===== src/rtl/vend_pkg.sv =====
// Purpose : shared types and defaults for the two-port vending arbiter.
// Latency : n/a (types, constants and a saturation helper only).
// Backpr. : n/a.
package vend_pkg;

   typedef enum logic {
      ST_IDLE     = 1'b0,
      ST_DISPENSE = 1'b1
   } state_e;

   // The coin code is numerically equal to its credit value.
   typedef enum logic [1:0] {
      COIN_NONE = 2'b00,
      COIN_1    = 2'b01,
      COIN_2    = 2'b10,
      COIN_3    = 2'b11
   } coin_e;

   localparam int PRICE_DEF           = 4;
   localparam int DISPENSE_CYCLES_DEF = 3;
   localparam int CNT_W               = 3;

   // Clamp a 5-bit intermediate credit to the 4-bit range 0..15.
   function automatic logic [3:0] sat15(input logic [4:0] v);
      return v[4] ? 4'hF : v[3:0];
   endfunction

endpackage


===== src/rtl/vend_arbiter_if.sv =====
// Purpose : coin inputs and credit/dispense outputs of the vending arbiter.
// Ports   : coin_a/coin_b (2b codes) in; credit_a/credit_b (4b), drop (2b one-hot), busy out.
// Backpr. : none; coins are accepted every cycle.
interface vend_arbiter_if;
   logic [1:0] coin_a;
   logic [1:0] coin_b;
   logic [3:0] credit_a;
   logic [3:0] credit_b;
   logic [1:0] drop;
   logic       busy;

   // Customer/coin-mech side.
   modport master (
      output coin_a, coin_b,
      input  credit_a, credit_b, drop, busy
   );

   // Arbiter side.
   modport slave (
      input  coin_a, coin_b,
      output credit_a, credit_b, drop, busy
   );
endinterface


===== src/rtl/credit_accum.sv =====
// Purpose : per-port saturating credit register (coin add, vend-price deduct).
// Latency : 1 cycle coin -> credit_o; credit_o is a register output.
// Backpr. : none; a coin is added every cycle it is nonzero, also on a deduct edge.
module credit_accum
   import vend_pkg::*;
#(
   parameter int PRICE = PRICE_DEF
) (
   input  logic       clk_i,
   input  logic       rst_ni,
   input  logic [1:0] coin_i,
   input  logic       deduct_i,
   output logic [3:0] credit_o
);

   logic [3:0] credit_q;
   logic [3:0] credit_d;
   logic [4:0] sum;

   // Deduct is only raised when credit_q >= PRICE, so the 5-bit difference
   // never wraps; only the upper end needs clamping.
   always_comb begin
      sum = {1'b0, credit_q} + {3'b000, coin_i};
      if (deduct_i) begin
         sum = sum - 5'(PRICE);
      end
      credit_d = sat15(sum);
   end

   always_ff @(posedge clk_i or negedge rst_ni) begin
      if (!rst_ni) begin
         credit_q <= 4'd0;
      end else begin
         credit_q <= credit_d;
      end
   end

   assign credit_o = credit_q;

endmodule


===== src/rtl/vend_arbiter.sv =====
// Purpose : two customer ports sharing one dispenser, round-robin on ties.
// Ports   : clk_i, rst_ni (async active-low), bus (slave modport: coins in, credits/drop/busy out).
// Latency : grant on the first edge a port sits at credit >= PRICE in IDLE; drop held DISPENSE_CYCLES.
module vend_arbiter
   import vend_pkg::*;
#(
   parameter int PRICE           = PRICE_DEF,
   parameter int DISPENSE_CYCLES = DISPENSE_CYCLES_DEF
) (
   input  logic           clk_i,
   input  logic           rst_ni,
   vend_arbiter_if.slave  bus
);

   localparam logic [4:0]       PRICE5   = 5'(PRICE);
   localparam logic [CNT_W-1:0] CNT_LOAD = CNT_W'(DISPENSE_CYCLES - 1);

   state_e           state_q, state_d;
   logic [CNT_W-1:0] cnt_q, cnt_d;
   logic             last_q, last_d;   // 0 = port A, 1 = port B; also the port being served
   logic             req_a, req_b;
   logic             grant_port;
   logic             deduct_a, deduct_b;

   credit_accum #(.PRICE(PRICE)) u_acc_a (
      .clk_i    (clk_i),
      .rst_ni   (rst_ni),
      .coin_i   (bus.coin_a),
      .deduct_i (deduct_a),
      .credit_o (bus.credit_a)
   );

   credit_accum #(.PRICE(PRICE)) u_acc_b (
      .clk_i    (clk_i),
      .rst_ni   (rst_ni),
      .coin_i   (bus.coin_b),
      .deduct_i (deduct_b),
      .credit_o (bus.credit_b)
   );

   // Requests come from registered credit only, so coins never reach outputs combinationally.
   assign req_a = ({1'b0, bus.credit_a} >= PRICE5);
   assign req_b = ({1'b0, bus.credit_b} >= PRICE5);

   always_comb begin
      if (req_a && req_b) begin
         grant_port = ~last_q;
      end else if (req_b) begin
         grant_port = 1'b1;
      end else begin
         grant_port = 1'b0;
      end
   end

   always_comb begin
      state_d  = state_q;
      cnt_d    = cnt_q;
      last_d   = last_q;
      deduct_a = 1'b0;
      deduct_b = 1'b0;
      case (state_q)
         ST_IDLE: begin
            if (req_a || req_b) begin
               state_d  = ST_DISPENSE;
               cnt_d    = CNT_LOAD;
               last_d   = grant_port;
               deduct_a = ~grant_port;
               deduct_b = grant_port;
            end
         end
         ST_DISPENSE: begin
            // Always returning through IDLE gives the one-cycle gap between vends.
            if (cnt_q == '0) begin
               state_d = ST_IDLE;
            end else begin
               cnt_d = cnt_q - 1'b1;
            end
         end
         default: begin
            state_d = ST_IDLE;
         end
      endcase
   end

   always_ff @(posedge clk_i or negedge rst_ni) begin
      if (!rst_ni) begin
         state_q <= ST_IDLE;
         cnt_q   <= '0;
         last_q  <= 1'b1;   // B counts as last served, so A wins the first tie
      end else begin
         state_q <= state_d;
         cnt_q   <= cnt_d;
         last_q  <= last_d;
      end
   end

   assign bus.busy = (state_q == ST_DISPENSE);
   assign bus.drop = (state_q == ST_DISPENSE) ? (last_q ? 2'b10 : 2'b01) : 2'b00;

endmodule

===== src/flat_wrapper.sv =====
// flat-port wrapper written by rule: the top's interface ports become plain ports
module vend_arbiter_flat import vend_pkg::*;
#(
   parameter int PRICE           = PRICE_DEF,
   parameter int DISPENSE_CYCLES = DISPENSE_CYCLES_DEF
)
  (clk_i, rst_ni, bus_coin_a, bus_coin_b, bus_credit_a, bus_credit_b, bus_drop, bus_busy);
  vend_arbiter_if bus_i ();
  input  logic clk_i;
  input  logic rst_ni;
  input wire logic [$bits(bus_i.coin_a)-1:0] bus_coin_a;
  input wire logic [$bits(bus_i.coin_b)-1:0] bus_coin_b;
  output wire logic [$bits(bus_i.credit_a)-1:0] bus_credit_a;
  output wire logic [$bits(bus_i.credit_b)-1:0] bus_credit_b;
  output wire logic [$bits(bus_i.drop)-1:0] bus_drop;
  output wire logic [$bits(bus_i.busy)-1:0] bus_busy;
  assign bus_i.coin_a = bus_coin_a;
  assign bus_i.coin_b = bus_coin_b;
  assign bus_credit_a = bus_i.credit_a;
  assign bus_credit_b = bus_i.credit_b;
  assign bus_drop = bus_i.drop;
  assign bus_busy = bus_i.busy;
  vend_arbiter #(.PRICE(PRICE), .DISPENSE_CYCLES(DISPENSE_CYCLES)) u_core (.clk_i(clk_i), .rst_ni(rst_ni), .bus(bus_i));
endmodule

===== config.mk =====
export PLATFORM = asap7
export DESIGN_NAME = vend_arbiter_flat
export DESIGN_NICKNAME = d
export VERILOG_FILES = /design/src/rtl/vend_pkg.sv /design/src/rtl/vend_arbiter_if.sv /design/src/rtl/credit_accum.sv /design/src/rtl/vend_arbiter.sv /design/src/flat_wrapper.sv
export SDC_FILE = /design/constraint.sdc
export NUM_CORES = 1
export LEC_CHECK = 0
export ABC_AREA = 1
export BUFFER_PORTS_ARGS = -buffer_cell BUFx2_ASAP7_75t_R
export CORE_UTILIZATION = 35
export CORNER = TC
export DETAILED_ROUTE_END_ITERATION = 12
export PLACE_DENSITY_LB_ADDON = 0.25
export SLEW_MARGIN = 15
export SYNTH_ARGS = -nofsm -noshare
export SYNTH_HDL_FRONTEND = slang
export SYNTH_SLANG_ARGS = --single-unit

===== constraint.sdc =====
# times in ps, capacitances in fF
create_clock -name clk_i -period 430 [get_ports clk_i]
set_input_delay 86 -clock clk_i [delete_from_list [all_inputs] [get_ports clk_i]]
set_output_delay 86 -clock clk_i [all_outputs]
set_load 5 [all_outputs]

==> flow_summary.ini, run 1 <==
[clock_tree]
htree_levels = 1
cts_root_buffer = BUFx2
clock_latency_ps = 41
cts.clk_slew.worst_paths_ps = 23
tritoncts = built
cts.repair.resized = 0
cts_made_buffers = 3
clock-sinks = 13
clockBufferDepth = 2
cts_setup_buffers = 0
cts_hold_buffers = 0

[die]
die_w_um = 7.74
die_area_um2 = 59.9
io_pins = 17
initial_utilization_pct = 37.7
die_h_um = 7.74
fp.coreArea_um2 = 30.6
rows = 20

[final_layout]
utilization_pct = 47.7
design_area_um2 = 14.6
final_nets = 126
stdcell_count = 157
area.growth.synth_to_final_pct = 26.5
register_area_um2 = 4.93
layout_commonest_cell = INVx1
fillCellCount = 178
drive_gt1_share_pct = 31.6
diodes = 0
mostFrequentLayoutCells = INVx1 (22), BUFx2 (20), DFFASRHQNx1 (13), TIEHIx1 (13), NAND2x1 (9)
multi_input_area_um2 = 5.39

[timing]
rsz0062_at_grt = false
tns_ps = 0
fin_skew_ps = 2.92
max_freq_mhz = 3610
hold_violations = 0
relSlewSlack_pct = 73.7
period_share_pct = 64.5
tightest_slew_ps = 84.1
setup_violations = 0
finalCriticalPeriod_ps = 277
slew_viol_final = 0

[synthesis]
ys_types = 18
yosysWarnings = 1
syn_area_per_cell_um2 = 0.134
syn-instance-count = 86
ys_ff_latch = 13
synth_area_um2 = 11.5
synth-seq-area-share_pct = 42.7

[place]
dp.cells = 153
gp_congestion = 0.457
io_buffers = 16
dpl_cell_area_um2 = 14.3
dp_hpwl_um = 143

[worst_setup_path]
path_class = register to primary output
arrival_ps = 191
worstPathMaxFanout = 8
cp-end-kind = primary output
crit_chain = NOR2x1, BUFx2
cp-start-kind = register
cpPeakStageDelay_ps = 94
critPathBufInv = 1
crit_required_ps = 344
cp_slowest_cell = DFFASRHQNx1
crit_family = flip-flops

[power_and_ir_drop]
ir_drop_uv = 7780
p_leak_nw = 8.32
powerDensity_mw_per_mm2 = 19400

[detailed_routing]
drtIter0Drc = 3
viasPerCell = 4.78
drt-pass1-iter-count = 2
drt-wirelength-per-cell_um = 1.10
route.final.wire_length_um = 172
drc = 0
via_count = 751
antenna_left = 0

[global_route]
first_global_vias = 729
grt_pass1_wl_um = 303
grt_overflow = 0
grt_max_degree = 14
track_usage_pct = 4.03

[flow_run]
cap_violations = 0

[min_path]
holdCritPathClass = input pin to asynchronous set/reset pin

[status]
outcome = complete, no violations
==> per-layer routing <==
metal	vias up	global-route usage [%]	wire, um
M7	-	0	0
M6	0	0	0
M5	0	2.58	13
M4	14	1.61	13
M3	31	7.88	85
M2	412	7.84	60
M1	294	-	-
==> worst register-to-register path: cells and delay by family (launching register included) <==
| kind | cells | stage delay, ps |
|---|---|---|
| buf+inv | 2 | 36 |
| compound gates | 1 | 17 |
| simple gates | 5 | 82 |
| flops | 1 | 65 |
| fa+ha+maj | 1 | 31 |
==> layout make-up <==
class | instances | area share (%)
well taps | 40 | 7.99
multi-input cells | 47 | 37.0
repair buffers | 16 | 7.99
inverters | 24 | 7.39
clock buffers | 4 | 2.00
tie cells | 13 | 3.90
flip-flops and latches | 13 | 33.8
==> where the power goes <==
group | total, W | switching [W] | internal [W]
Sequential | 0.0000862 | 0.0000237 | 0.0000625
Combinational | 0.000176 | 0.000104 | 0.0000726
Clock | 0.0000208 | 0.0000114 | 0.00000945
==> flip-flops by register name (all words and copies together), names as in the netlist <==
| signal | flops |
|---|---|
| u_core.bus.busy | 1 |
| u_core.cnt_q | 3 |
| u_core.last_q | 1 |
| u_core.u_acc_a.credit_o | 4 |
| u_core.u_acc_b.credit_o | 4 |
==> through the flow <==
| stage | total power [W] | setup WS [ps] | hold slack (ps) |
|---|---|---|---|
| 6_report | 0.000283 | 153 | 43.7 |
| 5_1_grt | 0.000297 | 144 | 42.0 |
| 4_1_cts | 0.000287 | 149 | 43.6 |
| 3_5_place_dp | 0.000265 | 160 | 63.9 |
| 3_3_place_gp | 0.000263 | 162 | 62.4 |
| 2_1_floorplan | 0.000237 | 169 | 59.3 |
==> Yosys cell counts (all sizes together) <==
library cell / number / area share (%)
XNOR2: 3 / 4.2
NAND2: 12 / 11
OA211: 1 / 1.0
NOR2: 8 / 7.1
TIEHI: 1 / 0.38
AO21: 6 / 4.6
AND2: 3 / 2.3
DFFASRHQN: 13 / 43
FA: 2 / 3.5
XOR2: 3 / 4.2
AOI22: 1 / 1.3
AOI21: 3 / 3.0
OAI21: 5 / 5.1
INV: 24 / 9.4
BUF: 1 / 0.76
==> cell families after synthesis <==
kind of cell               synth area share [%]
xor gates and xnor gates                   8.34
DFF                                        42.7
buffers and inverters                      10.1
AOI/OAI and AO/OA                          14.9
adders and majority gates                  3.54
other                                     0.379
and+or+nand+nor                            20.0
==> worst paths after layout <==
check	from	endpoint	slack, ps	cells after the start
max in group asynchronous	rst_ni	u_core.last_q	346	1
hold / removal	rst_ni	u_core.cnt_q[1]	44	1
min in group clk_i	u_core.cnt_q[1]	u_core.cnt_q[1]	62	1
setup / recovery	u_core.bus.busy	bus_drop[0]	153	2
hold reg to reg	u_core.cnt_q[1]	u_core.cnt_q[1]	62	1
setup reg to reg	u_core.u_acc_b.credit_o[0]	u_core.u_acc_b.credit_o[2]	186	9
(Power assumes the default switching activity.)
==> inputs of run 2 (changes only) <==
==> constraint.sdc (replaced) <==
# times in ps, capacitances in fF
create_clock -name clk_i -period 280 [get_ports clk_i]
set_input_delay 56 -clock clk_i [delete_from_list [all_inputs] [get_ports clk_i]]
set_output_delay 56 -clock clk_i [all_outputs]
set_load 5 [all_outputs]
==> run 2 against run 1 <==
Effect of this change: first-iteration DRC count increased to 2.7 times the previous value; clock power increased by 52%; largest power group unchanged; flip-flop and latch count unchanged.
==> flow_summary.ini, run 2 (same netlist as run 1, synthesis figures left out) <==
[status]
outcome = complete, no violations

[worst_setup_path]
cpPeakStageDelay_ps = 94
crit_chain = NOR2x1, BUFx2
worstPathMaxFanout = 8
crit_required_ps = 224
crit_family = flip-flops
path_class = register to primary output
arrival_ps = 193
cp-end-kind = primary output
reg2reg_depth = 9
rr_startpoint = u_core.u_acc_b.credit_o[0]
cp-start-kind = register
r2r_setup_slack_ps = 36
worstReg2RegEnd = u_core.u_acc_b.credit_o[2]
cp_slowest_cell = DFFASRHQNx1
critPathBufInv = 1

[place]
gp_congestion = 0.458
dp_hpwl_um = 147
dp.cells = 153
io_buffers = 16

[clock_tree]
cts.repair.resized = 0
cts_hold_buffers = 0
cts_root_buffer = BUFx2
cts_made_buffers = 3
clock-sinks = 13
tritoncts = built
cts.clk_slew.worst_paths_ps = 24
cts_setup_buffers = 0
clock_latency_ps = 41
htree_levels = 1
clockBufferDepth = 2

[die]
fp.coreArea_um2 = 30.6
initial_utilization_pct = 37.7
rows = 20
io_pins = 17
die_h_um = 7.74
die_w_um = 7.74
die_area_um2 = 59.9

[final_layout]
area.growth.synth_to_final_pct = 26.5
drive_gt1_share_pct = 31.6
final_nets = 126
stdcell_count = 157
diodes = 0
mostFrequentLayoutCells = INVx1 (22), BUFx2 (20), DFFASRHQNx1 (13), TIEHIx1 (13), NAND2x1 (9)
fillCellCount = 164
layout_commonest_cell = INVx1

[timing]
setup_violations = 0
slew_viol_final = 0
hold_violations = 0
finalCriticalPeriod_ps = 249
period_share_pct = 88.8
fin_skew_ps = 2.95
max_freq_mhz = 4020
tightest_slew_ps = 83.9
rsz0062_at_grt = false
relSlewSlack_pct = 73.8
tns_ps = 0

[power_and_ir_drop]
powerDensity_mw_per_mm2 = 29900
ir_drop_uv = 13400
p_leak_nw = 8.32

[detailed_routing]
via_count = 727
drt-wirelength-per-cell_um = 1.13
drtIter0Drc = 8
drt-pass1-iter-count = 2
antenna_left = 0
route.final.wire_length_um = 178
drc = 0
viasPerCell = 4.63

[global_route]
track_usage_pct = 4.14
grt_overflow = 0
grt_max_degree = 14
grt_pass1_wl_um = 311
first_global_vias = 734

[min_path]
holdCritPathClass = input pin to asynchronous set/reset pin

[flow_run]
cap_violations = 0
## run 2: final cells by class
class	instances	area, um2	share of cell area, %
clock buffers	4	0.292	2.00
inverters	24	1.08	7.39
multi-input cells	47	5.39	37.0
flip-flops and latches	13	4.93	33.8
well taps	40	1.17	7.99
tie cells	13	0.569	3.90
repair buffers	16	1.17	7.99
## run 2: how the worst max path moves through the flow
stage	start	endpoint	slack (ps)	depth (start not counted)
after floorplan	u_core.u_acc_b.credit_o[0]	u_core.u_acc_b.credit_o[2]	19	8
after global placement	u_core.u_acc_b.credit_o[0]	u_core.u_acc_b.credit_o[2]	40	8
after detailed placement	u_core.u_acc_b.credit_o[0]	u_core.u_acc_b.credit_o[2]	35	8
after CTS	u_core.bus.busy	bus_drop[0]	29	2
after global routing	u_core.bus.busy	bus_drop[0]	23	2
final	u_core.bus.busy	bus_drop[0]	31	2
## run 2: report_power, final
| part | switching, W | internal [W] | leakage, nW | total, W |
|---|---|---|---|---|
| sequential | 0.0000368 | 0.0000961 | 2.36 | 0.000133 |
| clock | 0.0000172 | 0.0000145 | 0.273 | 0.0000317 |
| combinational | 0.000160 | 0.000111 | 5.69 | 0.000272 |
| total | 0.000214 | 0.000222 | 8.32 | 0.000436 |
## run 2: through the flow
| step | hold WS [ps] | instance area (um2) | utilization, % | setup WS [ps] | power, W |
|---|---|---|---|---|---|
| after floorplan | 29.3 | 12.1 | - | 19.4 | 0.000365 |
| after global placement | 62.4 | 14.3 | 46.7 | 40.2 | 0.000405 |
| after detailed placement | 63.4 | 14.3 | 46.7 | 35.3 | 0.000408 |
| after CTS | 12.8 | 14.6 | 47.7 | 29.3 | 0.000441 |
| after global routing | 11.7 | 14.6 | 47.7 | 23.4 | 0.000456 |
| final | 13.2 | 14.6 | 47.7 | 31.4 | 0.000436 |
## run 2: layer usage
metal	global-route usage, %	wire, um	up-vias
M1	-	-	294
M2	8.07	66	389
M3	8.25	88	29
M4	1.82	11	15
M5	2.22	12	0
M6	0	0	0
M7	0	0	-
## run 2: worst register-to-register path, stage by stage (launching register included)
cell	delay, ps
DFFASRHQNx1	66
INVx1	19
NAND2x1	14
FAx1	31
INVx1	17
NOR2x1	17
NAND2x1	14
AND2x2	25
NOR2x1	12
AO21x1	16
==> inputs of run 3 (changes only) <==
--- a/config.mk
+++ b/config.mk
@@ -10,7 +10,8 @@
 export CORE_UTILIZATION = 35
 export CORNER = TC
 export DETAILED_ROUTE_END_ITERATION = 12
-export PLACE_DENSITY_LB_ADDON = 0.25
+export GPL_ROUTABILITY_DRIVEN = 0
+export PLACE_DENSITY = 0.66
 export SLEW_MARGIN = 15
 export SYNTH_ARGS = -nofsm -noshare
 export SYNTH_HDL_FRONTEND = slang
==> run 3 against run 2 <==
Effect of this change: global-route usage decreased by 0.11 points; non-clock buffer count increased by 1; flip-flop and latch count unchanged; utilization increased by 0.29 points; final cell count increased by 0.64%; combinational power about the same; clock skew decreased by 0.35 ps; total power increased by 0.30%; maximum frequency decreased by 2.4%; routed wire length decreased by 3.9%; setup slack got worse by 6.2 ps; critical path depth increased by 1; critical path type unchanged; critical endpoint unchanged; largest power group unchanged; highest routed layer unchanged.
==> flow_summary.ini, run 3 (same netlist as run 1, synthesis figures left out) <==
[final_layout]
diodes = 0
final_nets = 127
utilization_pct = 48.0
mostFrequentLayoutCells = INVx1 (22), BUFx2 (20), DFFASRHQNx1 (13), TIEHIx1 (13), NAND2x1 (9)
area.growth.synth_to_final_pct = 27.3
layout_commonest_cell = INVx1
drive_gt1_share_pct = 32.2
fillCellCount = 177

[clock_tree]
cts_hold_buffers = 0
cts.repair.resized = 0
clock-sinks = 13
tritoncts = built
cts_setup_buffers = 0
cts_root_buffer = BUFx2
htree_levels = 1
clock_latency_ps = 41
cts.clk_slew.worst_paths_ps = 25
clockBufferDepth = 2
cts_made_buffers = 3

[worst_setup_path]
arrival_ps = 199
crit_chain = BUFx3, NOR2x1, BUFx2
cpPeakStageDelay_ps = 81
crit_start = u_core.bus.busy
r2r_setup_slack_ps = 38
rr_startpoint = u_core.u_acc_b.credit_o[0]
worstPathMaxFanout = 5
crit_cells = 3
worstReg2RegEnd = u_core.u_acc_b.credit_o[2]
reg2reg_depth = 9
cp-start-kind = register
crit_family = flip-flops
critPathBufInv = 2
cp-end-kind = primary output
cp-endpoint = bus_drop[0]
cp_slowest_cell = DFFASRHQNx1
crit_required_ps = 224
path_class = register to primary output

[die]
initial_utilization_pct = 37.7
die_w_um = 7.74
fp.coreArea_um2 = 30.6
die_area_um2 = 59.9
io_pins = 17
rows = 20
die_h_um = 7.74

[timing]
tns_ps = 0
relSlewSlack_pct = 79.6
max_freq_mhz = 3920
hold_violations = 0
tightest_slew_ps = 65.1
fin_skew_ps = 2.60
period_share_pct = 91.0
finalCriticalPeriod_ps = 255
whs_ps = 13.0
rsz0062_at_grt = false
setup_violations = 0
slew_viol_final = 0

[detailed_routing]
drt-pass1-iter-count = 2
wl_m2_um = 69
drc = 0
viasPerCell = 4.66
route.final.wire_length_um = 171
drt-wirelength-per-cell_um = 1.08
wl_m4_um = 15
wl_m3_um = 81
antenna_left = 0
drtIter0Drc = 13
via_count = 736

[place]
dp_hpwl_um = 143
io_buffers = 16

[power_and_ir_drop]
seqPwrFrac_pct = 29.7
ir_drop_uv = 11300
p_int_w = 0.000224
powerDensity_mw_per_mm2 = 29800
power.clock.fraction_pct = 7.4
p_switching_w = 0.000213
p_leak_nw = 8.43
pwr-share-comb_pct = 62.8
swShare_pct = 48.7

[flow_run]
cap_violations = 0

[global_route]
grt_overflow = 0
track_usage_pct = 4.03
first_global_vias = 766
grt_pass1_wl_um = 315
grt_max_degree = 14

[status]
outcome = complete, no violations

[min_path]
holdCritPathClass = input pin to asynchronous set/reset pin
## run 3: cell count changes in the layout (fill, tap and decap cells not counted), sizes merged
cell	previous run	this run
BUF	20	21
## run 3: worst register-to-register path, stage delays in order (launching register included)
cell         delay (ps)
DFFASRHQNx1          65
INVx1                18
NAND2x1              14
FAx1                 30
INVx1                17
NOR2x1               17
NAND2x1              14
AND2x2               25
NOR2x1               11
AO21x1               16
## run 3: worst min-delay path by stage
stage / from / to / slack [ps] / depth (start not counted)
2_1_floorplan: rst_ni / u_core.last_q / 29 / 0
3_3_place_gp: u_core.cnt_q[1] / u_core.cnt_q[1] / 62 / 1
3_5_place_dp: u_core.cnt_q[1] / u_core.cnt_q[1] / 63 / 1
4_1_cts: rst_ni / u_core.cnt_q[1] / 14 / 1
5_1_grt: rst_ni / u_core.cnt_q[1] / 13 / 1
6_report: rst_ni / u_core.cnt_q[0] / 13 / 1
## run 3: power by group through the flow
stage	clock network (W)	logic (W)	registers, W
2_1_floorplan	0	0.000239	0.000126
3_3_place_gp	0	0.000274	0.000131
3_5_place_dp	0	0.000277	0.000132
4_1_cts	0.0000332	0.000278	0.000131
5_1_grt	0.0000348	0.000288	0.000133
6_report	0.0000325	0.000275	0.000130
## run 3: per-layer routing
metal	vias up	part of all wire, %	GRT usage [%]
M2	401	40	8.83
M1	296	-	-
M3	33	47	7.67
M4	6	8.8	2.17
M6	0	0	0
M5	0	2.9	1.14
M7	-	0	0
## run 3: layout make-up
class	instances	area, um2	share of cell area (%)
tie	13	0.569	3.87
timing repair buffer	17	1.25	8.54
sequential	13	4.93	33.6
inverter	24	1.08	7.35
clock buffer	4	0.292	1.99
multi-input combinational	47	5.39	36.7
tap	40	1.17	7.94
## run 3: metrics by stage
stage                     instance area (um2)  instances  power [W]  worst slack [ps]
after floorplan                          12.1         98   0.000365              19.4
after global placement                   14.4        154   0.000405              40.8
after detailed placement                 14.4        154   0.000409              37.0
after CTS                                14.7        158   0.000441              23.3
after global routing                     14.7        158   0.000456              16.1
final                                    14.7        158   0.000438              25.2
